### src/rtl/nibble_serial_adder_ctrl.sv
// nibble_serial_adder_ctrl: adds or subtracts two W-bit operands by running a
// single 4-bit ripple slice over NIBBLES cycles, least-significant nibble first.
// A start/busy/done handshake frames each operation; the result is held until
// the next accepted start.
module nibble_serial_adder_ctrl #(
  parameter int NIBBLES = 4
) (
  input  logic                 clk,
  input  logic                 rst,
  input  logic                 start,
  input  logic [4*NIBBLES-1:0] a,
  input  logic [4*NIBBLES-1:0] b,
  input  logic                 cin,
  input  logic                 sub,
  output logic                 busy,
  output logic                 done,
  output logic [4*NIBBLES-1:0] sum,
  output logic                 cout,
  output logic                 ovf
);

  localparam int W     = 4 * NIBBLES;
  localparam int IDX_W = $clog2(NIBBLES);

  typedef enum logic [1:0] {
    S_IDLE,
    S_RUN,
    S_DONE
  } state_t;

  state_t             r_state;
  state_t             w_next;
  logic [W-1:0]       r_op_a;
  logic [W-1:0]       r_op_b;
  logic               r_carry;
  logic [IDX_W-1:0]   r_idx;
  logic [W-1:0]       r_sum;
  logic               r_cout;
  logic               r_ovf;

  logic               w_accept;
  logic               w_last;
  logic [IDX_W+1:0]   w_base;
  logic [3:0]         w_na;
  logic [3:0]         w_nb;
  logic [3:0]         w_s;
  logic [4:0]         w_c;

  // A start is only honoured when no operation is in flight.
  assign w_accept = start && (r_state == S_IDLE || r_state == S_DONE);
  assign w_last   = (r_idx == IDX_W'(NIBBLES - 1));
  assign w_base   = {r_idx, 2'b00};
  assign w_na     = r_op_a[w_base +: 4];
  assign w_nb     = r_op_b[w_base +: 4];

  // State register.
  always_ff @(posedge clk or posedge rst) begin
    // NOTE: sequential state uses non-blocking assignments so every register
    // samples the pre-edge values, independent of statement order.
    if (rst) r_state <= S_IDLE;
    else     r_state <= w_next;
  end

  // Next-state logic: IDLE -> RUN on start, RUN for NIBBLES cycles, one DONE cycle.
  always_comb begin
    // NOTE: the default assignment first guarantees w_next is driven on every
    // path, so no latch is inferred.
    w_next = r_state;
    case (r_state)
      S_IDLE:  if (start) w_next = S_RUN;
      S_RUN:   if (w_last) w_next = S_DONE;
      S_DONE:  w_next = start ? S_RUN : S_IDLE;
      default: w_next = S_IDLE;
    endcase
  end

  // One 4-bit ripple slice on the current nibble; w_c[3] is the carry into bit 3.
  always_comb begin
    w_s    = '0;
    w_c    = '0;
    w_c[0] = r_carry;
    for (int i = 0; i < 4; i++) begin
      w_s[i]   = w_na[i] ^ w_nb[i] ^ w_c[i];
      w_c[i+1] = (w_na[i] & w_nb[i]) | (w_na[i] & w_c[i]) | (w_nb[i] & w_c[i]);
    end
  end

  // Operand capture on accepted start; nibble-by-nibble accumulation during RUN.
  always_ff @(posedge clk or posedge rst) begin
    // NOTE: the operand and result registers are reset too, so an aborted
    // operation leaves no stale result visible on sum/cout/ovf.
    if (rst) begin
      r_op_a  <= '0;
      r_op_b  <= '0;
      r_carry <= 1'b0;
      r_idx   <= '0;
      r_sum   <= '0;
      r_cout  <= 1'b0;
      r_ovf   <= 1'b0;
    end else if (w_accept) begin
      // Subtraction is a + ~b + 1: invert B once and seed the carry with 1.
      r_op_a  <= a;
      r_op_b  <= sub ? ~b : b;
      r_carry <= sub ? 1'b1 : cin;
      r_idx   <= '0;
      r_sum   <= '0;
    end else if (r_state == S_RUN) begin
      r_sum[w_base +: 4] <= w_s;
      r_carry            <= w_c[4];
      r_idx              <= w_last ? '0 : r_idx + 1'b1;
      if (w_last) begin
        r_cout <= w_c[4];
        r_ovf  <= w_c[3] ^ w_c[4];
      end
    end
  end

  assign busy = (r_state == S_RUN);
  assign done = (r_state == S_DONE);
  assign sum  = r_sum;
  assign cout = r_cout;
  assign ovf  = r_ovf;

endmodule

### config.mk
export PLATFORM = ihp-sg13g2
export DESIGN_NAME = nibble_serial_adder_ctrl
export DESIGN_NICKNAME = d
export VERILOG_FILES = /design/src/rtl/nibble_serial_adder_ctrl.sv
export SDC_FILE = /design/constraint.sdc
export NUM_CORES = 1
export LEC_CHECK = 0
export ABC_AREA = 1
export BUFFER_PORTS_ARGS = -buffer_cell sg13g2_buf_2
export CAP_MARGIN = 20
export CORE_ASPECT_RATIO = 0.8
export CORE_UTILIZATION = 59
export CTS_CLUSTER_DIAMETER = 80
export DETAILED_ROUTE_END_ITERATION = 8
export PLACE_DENSITY_LB_ADDON = 0.25
export SYNTH_ARGS = -nofsm -noshare
export SYNTH_HDL_FRONTEND = slang
export SYNTH_SLANG_ARGS = --single-unit
export TNS_END_PERCENT = 10
### constraint.sdc
create_clock -name clk -period 3.07 [get_ports clk]
set_input_delay 0.4605 -clock clk [delete_from_list [all_inputs] [get_ports clk]]
set_output_delay 0.4605 -clock clk [all_outputs]
set_load 0.02 [all_outputs]
Word-level counts from Yosys, hierarchy flattened
Index checks and enable logic that the tools add are counted. W data, S select, Z words.

Bitwise gates (word level): 31. Shift operators: 4. Equality and inequality tests: 5. Reductions and logical operators: 6. $add $sub $neg: 2. Muxes and demuxes: 14.

Operators with widths (count): $mux W16 (3); $shiftx A16 B5 Y4 (2); $bwmux W16 (1); $not A16 Y16 (1); $shift A4 B6 Y16 const A (1); $shiftx A4 B6 Y16 (1); $and A1 B1 Y1 (12); $mux W2 (5); $xor A1 B1 Y1 (9); $or A1 B1 Y1 (8); $neg A4 Y6 (1); $pmux W2 S3 (1); $eq A2 B2 Y1 const B (2); $mux W1 (4); $reduce_and A3 Y1 (1); $add A2 B1 Y2 const B (1); $eq A2 B1 Y1 const B (1); $logic_not A2 Y1 (1); $ne A2 B1 Y1 const B (1); $ne A2 B2 Y1 const B (1); $reduce_and A2 Y1 (1); $reduce_bool A2 Y1 (1); $logic_and A1 B1 Y1 (1); $logic_or A1 B1 Y1 (1); $not A1 Y1 (1).

Output and inout bits: 20. Input bits: 37. Flip-flop bits (word level): 55. Word-level logic and storage cells: 70.

Longest topological paths before layout
Gate-level depths: netlist of run 1.

Depth in word-level cells: 15. Mapped depth: 15. Mapped depth without buffers: 14.

Worst setup path after synthesis of run 1
OpenSTA, ideal clock, no wires.

Path kind: input to register. Start: in start. End: reg r_op_b[0]. Setup time: 0.124 ns. Buffers on the path: 3. Path slack: 1.782 ns. Stages: 7. Required time: 2.946 ns. Data arrival time: 1.164 ns. Cells stage by stage: nand2_1 -> buf_1 -> inv_1 -> buf_1 -> buf_1 -> nor2_1 -> a21oi_1.

Longest elaborated chain between the ends: 1.

RTL lines: start, declared (line 10) `input logic start,`; $logic_and A1 B1 Y1 (line 50) `assign w_accept = start && (r_state == S_IDLE || r_state == S_DONE);`; end signal, assigned (line 103) `r_op_b <= sub ? ~b : b;`; end, declared (line 34) `logic [W-1:0] r_op_b;`.

Every way passes these cells. A chain may end at the register's enable or synchronous reset.

Worst setup path after layout of run 1
Start: reg r_idx[0]. End: reg r_sum[7] (netlist: sum[7]).

Longest elaborated chain between the ends: 15. Elaborated cells between the ends (all ways): 31. Those cells by class: add/sub (1); shift (4); mux (3); bitwise (23).

RTL lines: start, declared (line 36) `logic [IDX_W-1:0] r_idx;`; start signal, assigned (line 110) `r_idx <= w_last ? '0 : r_idx + 1'b1;`; $shiftx A16 B5 Y4 (on tied branches) (line 53, 54); $and A1 B1 Y1 (line 84) `w_c[i+1] = (w_na[i] & w_nb[i]) | (w_na[i] & w_c[i]) | (w_nb[i] & w_c[i]);`; $or A1 B1 Y1 (2 in a row) (line 84); $and A1 B1 Y1 (line 84); $or A1 B1 Y1 (2 in a row) (line 84); $and A1 B1 Y1 (line 84); $or A1 B1 Y1 (2 in a row) (line 84); $xor A1 B1 Y1 (line 83) `w_s[i] = w_na[i] ^ w_nb[i] ^ w_c[i];`; $shiftx A4 B6 Y16 (line 108) `r_sum[w_base +: 4] <= w_s;`; $bwmux W16 (*) (line 108); $mux W16 (*) (line 107) `end else if (r_state == S_RUN) begin`; $mux W16 (*) (line 100) `end else if (w_accept) begin`; end signal, assigned by index (line 108); end, declared (line 37) `logic [W-1:0] r_sum;`.

Mark *: on every way between the ends. The rest lies on a longest branch, timed or not. The select of a mux whose other input is x is not followed.

==> key figures, run 1 <==
Outcome
  • Status: complete, no violations

Synth
  • Share of Yosys cell area claimed by the top area cell type: 55.4%
  • Yosys top cell by area: sg13g2_dfrbpq_1
  • Yosys warning count: 1
  • Seq cells post-synth: 55
  • Netlist cell types: 19
  • Avg Cell Area, Syn: around 16 um2
  • Area of the mapped netlist: 4870 um2
  • Cells taking the most area after synthesis: sg13g2_dfrbpq_1 (55%), sg13g2_nand2_1 (8.7%), sg13g2_xnor2_1 (5.7%)
  • Synthesized netlist net count: roughly 330
  • Gate count of the mapped netlist: 296
  • Sequential share of the synthesized area: 55.4%

Clock tree
  • PostCTS Resize Cnt: 0
  • CTS tree: built
  • Buffers inserted during post-CTS setup optimization: 0
  • # H-tree levels: 3
  • Clock Tree Root: sg13g2_buf_4
  • Hold-fix buffer count after cts: 0
  • Buffer levels on the longest clock path: 2
  • Clock sink total: 55
  • TritonCTS Buffers: 9
  • Clock slew at the register clock pins of the worst setup and hold paths: 0.05 ns
  • Clock latency on the worst-skew pair: 0.24 ns

Final layout
  • Most common cell after layout, fill and taps aside: sg13g2_nand2_1
  • Synthesis-to-finish area growth: 14.5%
  • Layout cell share with drive strength beyond 1: 20.4%
  • Register area: 2690 um2
  • Post-layout net count: 411
  • Multi-input combinational cell area: 1890 um2
  • Diode insertion count for antenna repair: 0
  • Utilization after layout: a little over two thirds
  • Commonest non-fill, non-tap cells in the layout: sg13g2_nand2_1 (58), sg13g2_buf_2 (56), sg13g2_dfrbpq_1 (55)
  • Fill cell count: approximately 390

GRT
  • Number of global-route vias before repair: 2,293
  • Global route overflow: 0
  • Wire length of the first global-routing pass: about 14,000 um
  • GRT Util Overall: 7.70%
  • Antenna violations before repair: 0
  • Largest net degree at the start of global routing: 9

Timing
  • Number of hold violations in the final report: 0
  • Transition time at the pin with the least slew margin: 0.224 ns
  • Maximum clock skew at final layout: about 0.0080 ns
  • Max-fanout violation count: 0
  • Setup violations, final: 0
  • Crit share post-route: roughly half
  • Setup repair after global routing missed its margin: false
  • Fmax: around 630 MHz
  • Final Max Slew Viols: 0
  • Post-layout min period: 1.59 ns
  • Post-Route Setup TNS: 0 ns
  • Slew Limit Headroom: 91.1%

Placement
  • HPWL after DPL: between 6000 and 7000 um
  • Number of port buffers: 56
  • Routability cong.: between 0.4 and 0.5

Die
  • I/O pins: 57
  • Tap cell count: 0
  • Floorplan Core Area: between 8000 and 9000 um2
  • Total number of placement rows: 21
  • Die extent in y: between 100 and 150 um
  • X dimension of the die: 137 um
  • Floorplan die area: approximately 16,000 um2
  • Initial Util: between 60% and 70%

Routing
  • Routed length on Metal4: 183 um
  • Metal2 wire length: 4350 um
  • Post-detailed-route via-to-cell ratio: roughly 5.6
  • Antenna Violating Nets Remaining: 0
  • Via count of the routed design: 2,089
  • Final routed DRC violation total: 0
  • DR iter-0 viols: 93
  • Total length of routed wires: around 8400 um
  • Routed wl Metal3: about 3800 um
  • Total iterations of the first detailed-routing run: 4
  • Routed wire length per instance: 22.4 um

Critical path
  • Arrival time of data at the critical path endpoint: 1.71 ns
  • Worst path slowest cell: sg13g2_dfrbpq_1
  • WP data required: between 3 and 4 ns
  • Largest fanout of any net on the critical path: 8
  • CP Cell Sequence: buf_1, inv_1, nor2_2, a21oi_1, nor2b_1, inv_1, nand3_1, nand2_1, nand3_1, nand3_1, nand2_2, nand2_1, nand2_1
  • Worst setup path category: flip-flop to flip-flop
  • R2r worst-path depth: 13
  • Largest incremental delay on the critical path: 0.19 ns
  • Critical path startpoint category: flip-flop
  • Sort of element at the end of the critical path: flip-flop
  • Crit-path leading delay family: simple AND/OR/NAND/NOR gates
  • Destination of the worst register-to-register timing path: sum[7]
  • R2R Path Start: r_idx[0]
  • Reg-to-reg setup timing slack: 1.48 ns
  • Critical path buffer and inverter count: 3

Hold path
  • Instance count along the most critical hold path: 2
  • Class of the tightest hold or removal check: flip-flop to flip-flop
  • Startpoint of the tightest hold check path: r_op_b[3]
  • Hold Crit Endpoint: r_op_b[3]

Power
  • Leakage power summed over all cells: 184 nW
  • IR drop worst, VDD: 6.96 mV
  • Pwr dens: 509 nW/um2

Flow run
  • Max-cap violation count: 0
where the power goes:
group          switching [mW]  internal, mW
registers               0.107          1.40
logic                   0.685         0.402
clock network           0.138         0.109
total                   0.930          1.91
registers in the layout, summed over array words and instances, names as in the netlist:
signal / cells
sum: 16
r_idx: 2
r_op_b: 16
cout: 1
ovf: 1
r_op_a: 16
r_carry: 1
r_state: 2
logic make-up after synthesis:
| logic type | synth area share, % |
|---|---|
| multiplexers | 5.22 |
| XOR/XNOR | 5.67 |
| AO/OA/AOI/OAI | 9.46 |
| buffers and inverters | 5.89 |
| AND/OR/NAND/NOR | 18.4 |
| flip-flops | 55.4 |
cells in the mapped netlist:
cell,number
sg13g2_dfrbpq_1,55
sg13g2_nand3_1,13
sg13g2_nor2b_1,4
sg13g2_nand2_2,4
sg13g2_a21oi_2,1
sg13g2_nor3_1,1
sg13g2_or2_1,3
sg13g2_a21oi_1,17
sg13g2_xnor2_1,19
sg13g2_o21ai_1,19
sg13g2_nand2_1,58
sg13g2_nor2_2,4
sg13g2_inv_2,2
sg13g2_nor2_1,27
sg13g2_buf_1,8
sg13g2_buf_8,1
sg13g2_mux2_1,14
sg13g2_inv_1,35
sg13g2_a22oi_1,11
stage by stage:
step	hold WS (ns)	worst slack (ns)	instance area [um2]	total power, mW	instances
4_1_cts	0.299	1.50	5570	2.86	373
2_1_floorplan	0.265	1.44	4870	2.29	296
3_5_place_dp	0.285	1.52	5440	2.61	363
5_1_grt	0.319	1.28	5570	3.04	373
6_report	0.298	1.48	5570	2.84	373
3_3_place_gp	0.283	1.58	5440	2.56	363
worst reg2reg max path, stage delays in order (launching register included):
cell             delay (ns)
sg13g2_dfrbpq_1        0.19
sg13g2_buf_1           0.18
sg13g2_inv_1           0.09
sg13g2_nor2_2          0.14
sg13g2_a21oi_1         0.10
sg13g2_nor2b_1         0.09
sg13g2_inv_1           0.04
sg13g2_nand3_1         0.15
sg13g2_nand2_1         0.08
sg13g2_nand3_1         0.13
sg13g2_nand3_1         0.08
sg13g2_nand2_2         0.10
sg13g2_nand2_1         0.05
sg13g2_nand2_1         0.05
how the worst max path moves through the flow:
stage,from,to,slack [ns],cells past startpoint
global placement,start,r_op_b[11],1.58,8
global route,r_idx[0],sum[7],1.28,13
CTS,r_idx[0],sum[11],1.50,13
detailed placement,r_idx[0],sum[3],1.52,13
floorplan,rst,cout,1.44,1
finish,r_idx[0],sum[7],1.48,13
layout make-up:
class	instances	share of cell area [%]
multi-input cells	195	33.8
flip-flops and latches	55	48.3
clock inverters	1	0.0977
clock buffers	9	2.34
repair buffers	76	11.7
inverters	37	3.68
metal layers:
layer / part of all wire [%] / GRT usage, % / up-vias
Metal5: 0 / 0 / -
Metal4: 2.2 / 0 / 0
Metal3: 46 / 12.6 / 26
Metal2: 52 / 18.8 / 908
Metal1: - / - / 1155
Power figures use the tool's default switching activity.
==> run 2, diff against run 1 <==
--- a/config.mk
+++ b/config.mk
@@ -9,7 +9,7 @@
 export BUFFER_PORTS_ARGS = -buffer_cell sg13g2_buf_2
 export CAP_MARGIN = 20
 export CORE_ASPECT_RATIO = 0.8
-export CORE_UTILIZATION = 59
+export CORE_UTILIZATION = 50
 export CTS_CLUSTER_DIAMETER = 80
 export DETAILED_ROUTE_END_ITERATION = 8
 export PLACE_DENSITY_LB_ADDON = 0.25
==> constraint.sdc (replaced) <==
create_clock -name clk -period 1.34 [get_ports clk]
set_input_delay 0.201 -clock clk [delete_from_list [all_inputs] [get_ports clk]]
set_output_delay 0.201 -clock clk [all_outputs]
set_load 0.02 [all_outputs]
==> run 2 against run 1 <==
Net effect: the flow now finishes with violations (setup timing); critical path depth stayed put; first-iteration DRC count is 31% higher; utilization is 6.3 points lower; power is 140% higher.
==> key figures, run 2 (synthesis results as in run 1) <==
Routing
  • Post-detailed-route via-to-cell ratio: 5.48
  • Via count of the routed design: 2,154
  • Total iterations of the first detailed-routing run: 4
  • Final routed DRC violation total: 0
  • Routed length on Metal4: approximately 50 um
  • Antenna Violating Nets Remaining: 0
  • DR iter-0 viols: about 120
  • Total length of routed wires: between 8000 and 9000 um
  • Routed wire length per instance: 22.3 um
  • Routed wl Metal3: 4240 um
  • Metal2 wire length: 4500 um

Die
  • Floorplan Core Area: 9140 um2
  • X dimension of the die: 145 um
  • I/O pins: 57
  • Floorplan die area: 17,900 um2
  • Initial Util: 53.2%
  • Die extent in y: between 100 and 150 um
  • Tap cell count: 0
  • Total number of placement rows: 22

Timing
  • Post-layout min period: 1.36 ns
  • Setup violations, final: 2
  • Worst setup slack after layout: -0.0223 ns
  • Number of hold violations in the final report: 0
  • Setup repair after global routing missed its margin: true
  • Max-fanout violation count: 0
  • Final Max Slew Viols: 0
  • Maximum clock skew at final layout: 0.00442 ns
  • Fmax: 734 MHz
  • Slew Limit Headroom: 91.5%
  • Transition time at the pin with the least slew margin: 0.214 ns
  • Crit share post-route: 102%

Critical path
  • R2r worst-path depth: 13
  • Sort of element at the end of the critical path: flip-flop
  • Reg-to-reg setup timing slack: -0.02 ns
  • Arrival time of data at the critical path endpoint: between 1 and 1.5 ns
  • WP data required: 1.44 ns
  • Destination of the worst register-to-register timing path: sum[10]
  • Critical path startpoint category: flip-flop
  • Worst setup path category: flip-flop to flip-flop
  • R2R Path Start: r_idx[1]
  • Largest fanout of any net on the critical path: 5

Placement
  • Number of port buffers: 56
  • Number of cells in the design after placement: 378
  • HPWL after DPL: 7030 um
  • Routability cong.: 0.485
  • Post-placement setup slack: -0.0618 ns

Final layout
  • Diode insertion count for antenna repair: 0
  • Utilization after layout: 63.3%
  • Post-layout net count: 431
  • Most common cell after layout, fill and taps aside: sg13g2_buf_2
  • Commonest non-fill, non-tap cells in the layout: sg13g2_buf_2 (65), sg13g2_nand2_1 (55), sg13g2_dfrbpq_1 (53)
  • Final cell count without fillers: about 390
  • Synthesis-to-finish area growth: 18.9%
  • Layout cell share with drive strength beyond 1: between 20% and 30%

Power
  • Pwr dens: approximately 1200 nW/um2
  • Leakage power summed over all cells: roughly 240 nW
  • Power, Total: 6.78 mW
  • IR drop worst, VDD: between 15 and 20 mV

Clock tree
  • Clock slew at the register clock pins of the worst setup and hold paths: 0.05 ns
  • Clock Tree Root: sg13g2_buf_4
  • Hold-fix buffer count after cts: 0
  • Clock latency on the worst-skew pair: 0.23 ns
  • TritonCTS Buffers: 9
  • Clock sink total: 55
  • CTS tree: built
  • # H-tree levels: 3
  • Buffer levels on the longest clock path: 2

Hold path
  • Hold Crit Endpoint: r_op_a[4]
  • Instance count along the most critical hold path: 3
  • Startpoint of the tightest hold check path: a[4]
  • Class of the tightest hold or removal check: input port to flip-flop

GRT
  • Wire length of the first global-routing pass: 14,000 um
  • GRT Util Overall: 6.77%
  • Number of global-route vias before repair: 2,318
  • Global route overflow: 0
  • Largest net degree at the start of global routing: 9
  • Antenna violations before repair: 0

Outcome
  • Violations in the final reports: setup timing
  • Status: finished, violations left

Flow run
  • Max-cap violation count: 0
-- run 2: cell count changes in the layout (fill, tap and decap cells not counted), sizes merged --
cell and change:
buf +20
-- run 2: per-stage QoR --
step           hold slack (ns)  cell area, um2  setup TNS [ns]
3_5_place_dp             0.285            5580          -0.374
5_1_grt                  0.139            5790           -1.55
4_1_cts                  0.139            5730               0
6_report                 0.146            5790         -0.0238
3_3_place_gp             0.280            5580         -0.0101
2_1_floorplan            0.265            4870               0
-- run 2: worst max path at each step --
stage | startpoint | end | slack (ns) | cells after the start
detailed placement | r_idx[1] | sum[9] | -0.06 | 11
CTS | r_idx[1] | sum[10] | 0.005 | 11
global placement | r_idx[1] | sum[9] | -0.009 | 11
finish | r_idx[1] | sum[10] | -0.02 | 13
floorplan | r_idx[1] | sum[15] | 0.15 | 13
global route | r_idx[1] | r_carry | -0.13 | 12
-- run 2: layout make-up --
type                    count  area (um2)
inverters                  37         209
clock inverters             1        5.44
clock buffers               9         131
flip-flops and latches     55        2700
repair buffers             96         831
fillers                   484        3350
multi-input cells         195        1910
-- run 2: what timing repair did --
item                                    4_1_cts  5_1_grt
setup buffers                                 2        3
hold endpoints to repair                      0        0
pin swaps                                     4       12
resized for setup                             2        9
endpoints found under the setup margin       15       15
cloned                                        0        0
-- run 2: metal layers --
layer   part of all wire [%]  global-route usage (%)  up-vias
Metal1                     -                       -     1185
Metal2                    51                    15.7      950
Metal3                    48                    11.8       19
Metal4                  0.56                  0.0769        0
Metal5                     0                       0        -
-- run 2: power by group --
group          total [mW]  switching (mW)  internal, mW
sequential           3.47           0.268          3.20
combinational        2.73            1.62          1.10
clock               0.581           0.331         0.250
-- run 2: critical path, stage by stage (launching register included) --
cell and delay [ns]:
sg13g2_dfrbpq_2 0.22, sg13g2_buf_1 0.09, sg13g2_nor2_2 0.06, sg13g2_nand2_2 0.04, sg13g2_o21ai_1 0.06, sg13g2_inv_1 0.05, sg13g2_nand2_2 0.06, sg13g2_nand2_2 0.04
sg13g2_nand3_1 0.14, sg13g2_nand2_1 0.08, sg13g2_nand2_1 0.07, sg13g2_xnor2_1 0.18, sg13g2_nand2_1 0.11, sg13g2_o21ai_1 0.05
==> run 3, diff against run 2 <==
--- a/config.mk
+++ b/config.mk
@@ -13,6 +13,7 @@
 export CTS_CLUSTER_DIAMETER = 80
 export DETAILED_ROUTE_END_ITERATION = 8
 export PLACE_DENSITY_LB_ADDON = 0.25
+export SETUP_SLACK_MARGIN = 0.15
 export SYNTH_ARGS = -nofsm -noshare
 export SYNTH_HDL_FRONTEND = slang
 export SYNTH_SLANG_ARGS = --single-unit
==> run 3 against run 2 <==
Net effect: the flow still finishes with violations (setup timing); sequential cell count unchanged; clock power is 0.9% lower; combinational power up 4%; routed wire length is 1.6% higher; count of clock-buffer cells in the layout is the same; die area did not move; via count shrank 0.19%; hold slack improved by 0.0039 ns; sequential power about the same.
==> key figures, run 3 (synthesis results as in run 1) <==
Timing
  • Transition time at the pin with the least slew margin: 0.219 ns
  • Final Max Slew Viols: 0
  • Slew Limit Headroom: 91.3%
  • Fmax: 737 MHz
  • Post-layout min period: 1.36 ns
  • Number of hold violations in the final report: 0
  • Crit share post-route: 101%
  • Setup repair after global routing missed its margin: true
  • Max-fanout violation count: 0
  • Setup violations, final: 2
  • Maximum clock skew at final layout: 0.00386 ns
  • Worst setup slack after layout: -0.0165 ns

Placement
  • Routability cong.: between 0.4 and 0.5
  • Number of port buffers: 56
  • Number of cells in the design after placement: 378
  • HPWL after DPL: 7030 um

Clock tree
  • Buffer levels on the longest clock path: 2
  • CTS tree: built
  • Clock latency on the worst-skew pair: 0.23 ns
  • TritonCTS Buffers: 9
  • Clock Tree Root: sg13g2_buf_4
  • # H-tree levels: 3
  • Clock sink total: between 50 and 60
  • Clock slew at the register clock pins of the worst setup and hold paths: 0.05 ns

Final layout
  • Post-layout net count: roughly 440
  • Final cell count without fillers: 400
  • Fill cell count: 473
  • Layout cell share with drive strength beyond 1: about a quarter
  • Synthesis-to-finish area growth: 20.5%
  • Diode insertion count for antenna repair: 0
  • Most common cell after layout, fill and taps aside: sg13g2_buf_2
  • Commonest non-fill, non-tap cells in the layout: sg13g2_buf_2 (66), sg13g2_nand2_1 (55), sg13g2_dfrbpq_1 (53)

Routing
  • Total length of routed wires: 8920 um
  • Post-detailed-route via-to-cell ratio: 5.38
  • Antenna Violating Nets Remaining: 0
  • Final routed DRC violation total: 0
  • Via count of the routed design: 2,150
  • Total iterations of the first detailed-routing run: 4
  • DR iter-0 viols: 121
  • Routed wire length per instance: 22.3 um

Critical path
  • Critical path startpoint category: flip-flop
  • Worst path slowest cell: sg13g2_dfrbpq_2
  • Largest incremental delay on the critical path: roughly 0.25 ns
  • R2r worst-path depth: 10
  • Arrival time of data at the critical path endpoint: between 1 and 1.5 ns
  • Largest fanout of any net on the critical path: 8
  • WP data required: 1.44 ns
  • Worst setup path category: flip-flop to flip-flop
  • Sort of element at the end of the critical path: flip-flop
  • CP Cell Sequence: nand2_2, buf_4, inv_2, a22oi_1, nand2_1, or2_1, nand2_1, xnor2_1, nand2_1, o21ai_1
  • Library cell appearing most often on the critical path: sg13g2_nand2_1

Power
  • Share of total power in combinational logic: 41.1%
  • Sw power: 2.27 mW
  • Leakage power summed over all cells: 237 nW
  • Sequential group share of total power: 50.5%
  • Internal portion of total power: 4.62 mW
  • Power, Total: 6.88 mW
  • Pwr dens: 1170 nW/um2
  • Share of power burned in the clock network: 8.4%
  • IR drop worst, VDD: 19.9 mV
  • Switching Share: 32.9%

Die
  • X dimension of the die: 145 um
  • Tap cell count: 0
  • Total number of placement rows: 22
  • Floorplan Core Area: 9140 um2
  • I/O pins: 57
  • Die extent in y: approximately 120 um
  • Initial Util: 53.2%
  • Floorplan die area: 17,900 um2

GRT
  • GRT Util Overall: approximately 6.9%
  • Wire length of the first global-routing pass: 14,200 um
  • Largest net degree at the start of global routing: 9
  • Antenna violations before repair: 0
  • Number of global-route vias before repair: between 2,000 and 2,500
  • Global route overflow: 0

Hold path
  • Class of the tightest hold or removal check: input port to flip-flop
  • Instance count along the most critical hold path: 3

Flow run
  • Max-cap violation count: 0

Outcome
  • Violations in the final reports: setup timing
  • Status: finished, violations left
[run 3: cell types whose count changed in the layout (fill, tap and decap cells not counted), sizes merged]
cell,delta
buf,+7
[run 3: path summary, 6_finish.rpt]
| path | to | slack (ns) | start |
|---|---|---|---|
| max reg2reg | sum[10] | -0.02 | r_idx[0] |
| min reg2reg | r_op_b[9] | 0.30 | r_op_b[9] |
| max | sum[10] | -0.02 | r_idx[0] |
| max in group asynchronous | r_op_a[10] | 0.73 | rst |
| min in group asynchronous | r_op_b[9] | 0.24 | rst |
| min | r_op_a[4] | 0.15 | a[4] |
[run 3: power by group through the flow]
stage / logic, mW / registers (mW) / clock network, mW
after floorplan: 1.75 / 3.48 / 0
after global placement: 2.52 / 3.48 / 0
after detailed placement: 2.58 / 3.49 / 0
after CTS: 2.75 / 3.48 / 0.594
after global routing: 3.15 / 3.54 / 0.653
final: 2.83 / 3.48 / 0.576
[run 3: layout make-up]
class / instances / area (um2) / area share [%]
inverter: 37 / 220 / 3.74
timing repair buffer: 103 / 891 / 15.2
multi-input combinational: 195 / 1920 / 32.7
clock inverter: 1 / 5.44 / 0.0929
sequential: 55 / 2700 / 46.0
clock buffer: 9 / 131 / 2.23
[run 3: stage by stage]
stage	util [%]	area [um2]	TNS (ns)	hold WS, ns	worst slack [ns]
floorplan	-	4870	0	0.265	0.154
global placement	61.0	5580	-0.0101	0.280	-0.00944
detailed placement	61.0	5580	-0.374	0.285	-0.0618
CTS	63.6	5810	0	0.139	0.0295
global route	64.1	5860	-1.49	0.139	-0.127
finish	64.1	5860	-0.0169	0.150	-0.0165
[run 3: routing by layer]
metal | wire (um) | track usage, %
Metal2 | 4550 | 16.2
Metal4 | 122 | 0
Metal3 | 4240 | 11.8
Metal5 | 19 | 0
[run 3: critical path: cells and delay by family, from the launching register on]
family	cells	cell delay (ns)
flops	1	0.25
buf+inv	2	0.17
xor+xnor	1	0.18
compound gates	2	0.13
simple gates	5	0.50
[run 3: repair_timing]
item,in CTS,in global routing
hold buffers,0,0
gates resized for setup,12,5
setup endpoints to repair,19,19
endpoints found under the hold margin,0,0
setup buffers,8,4
pin swaps,17,14
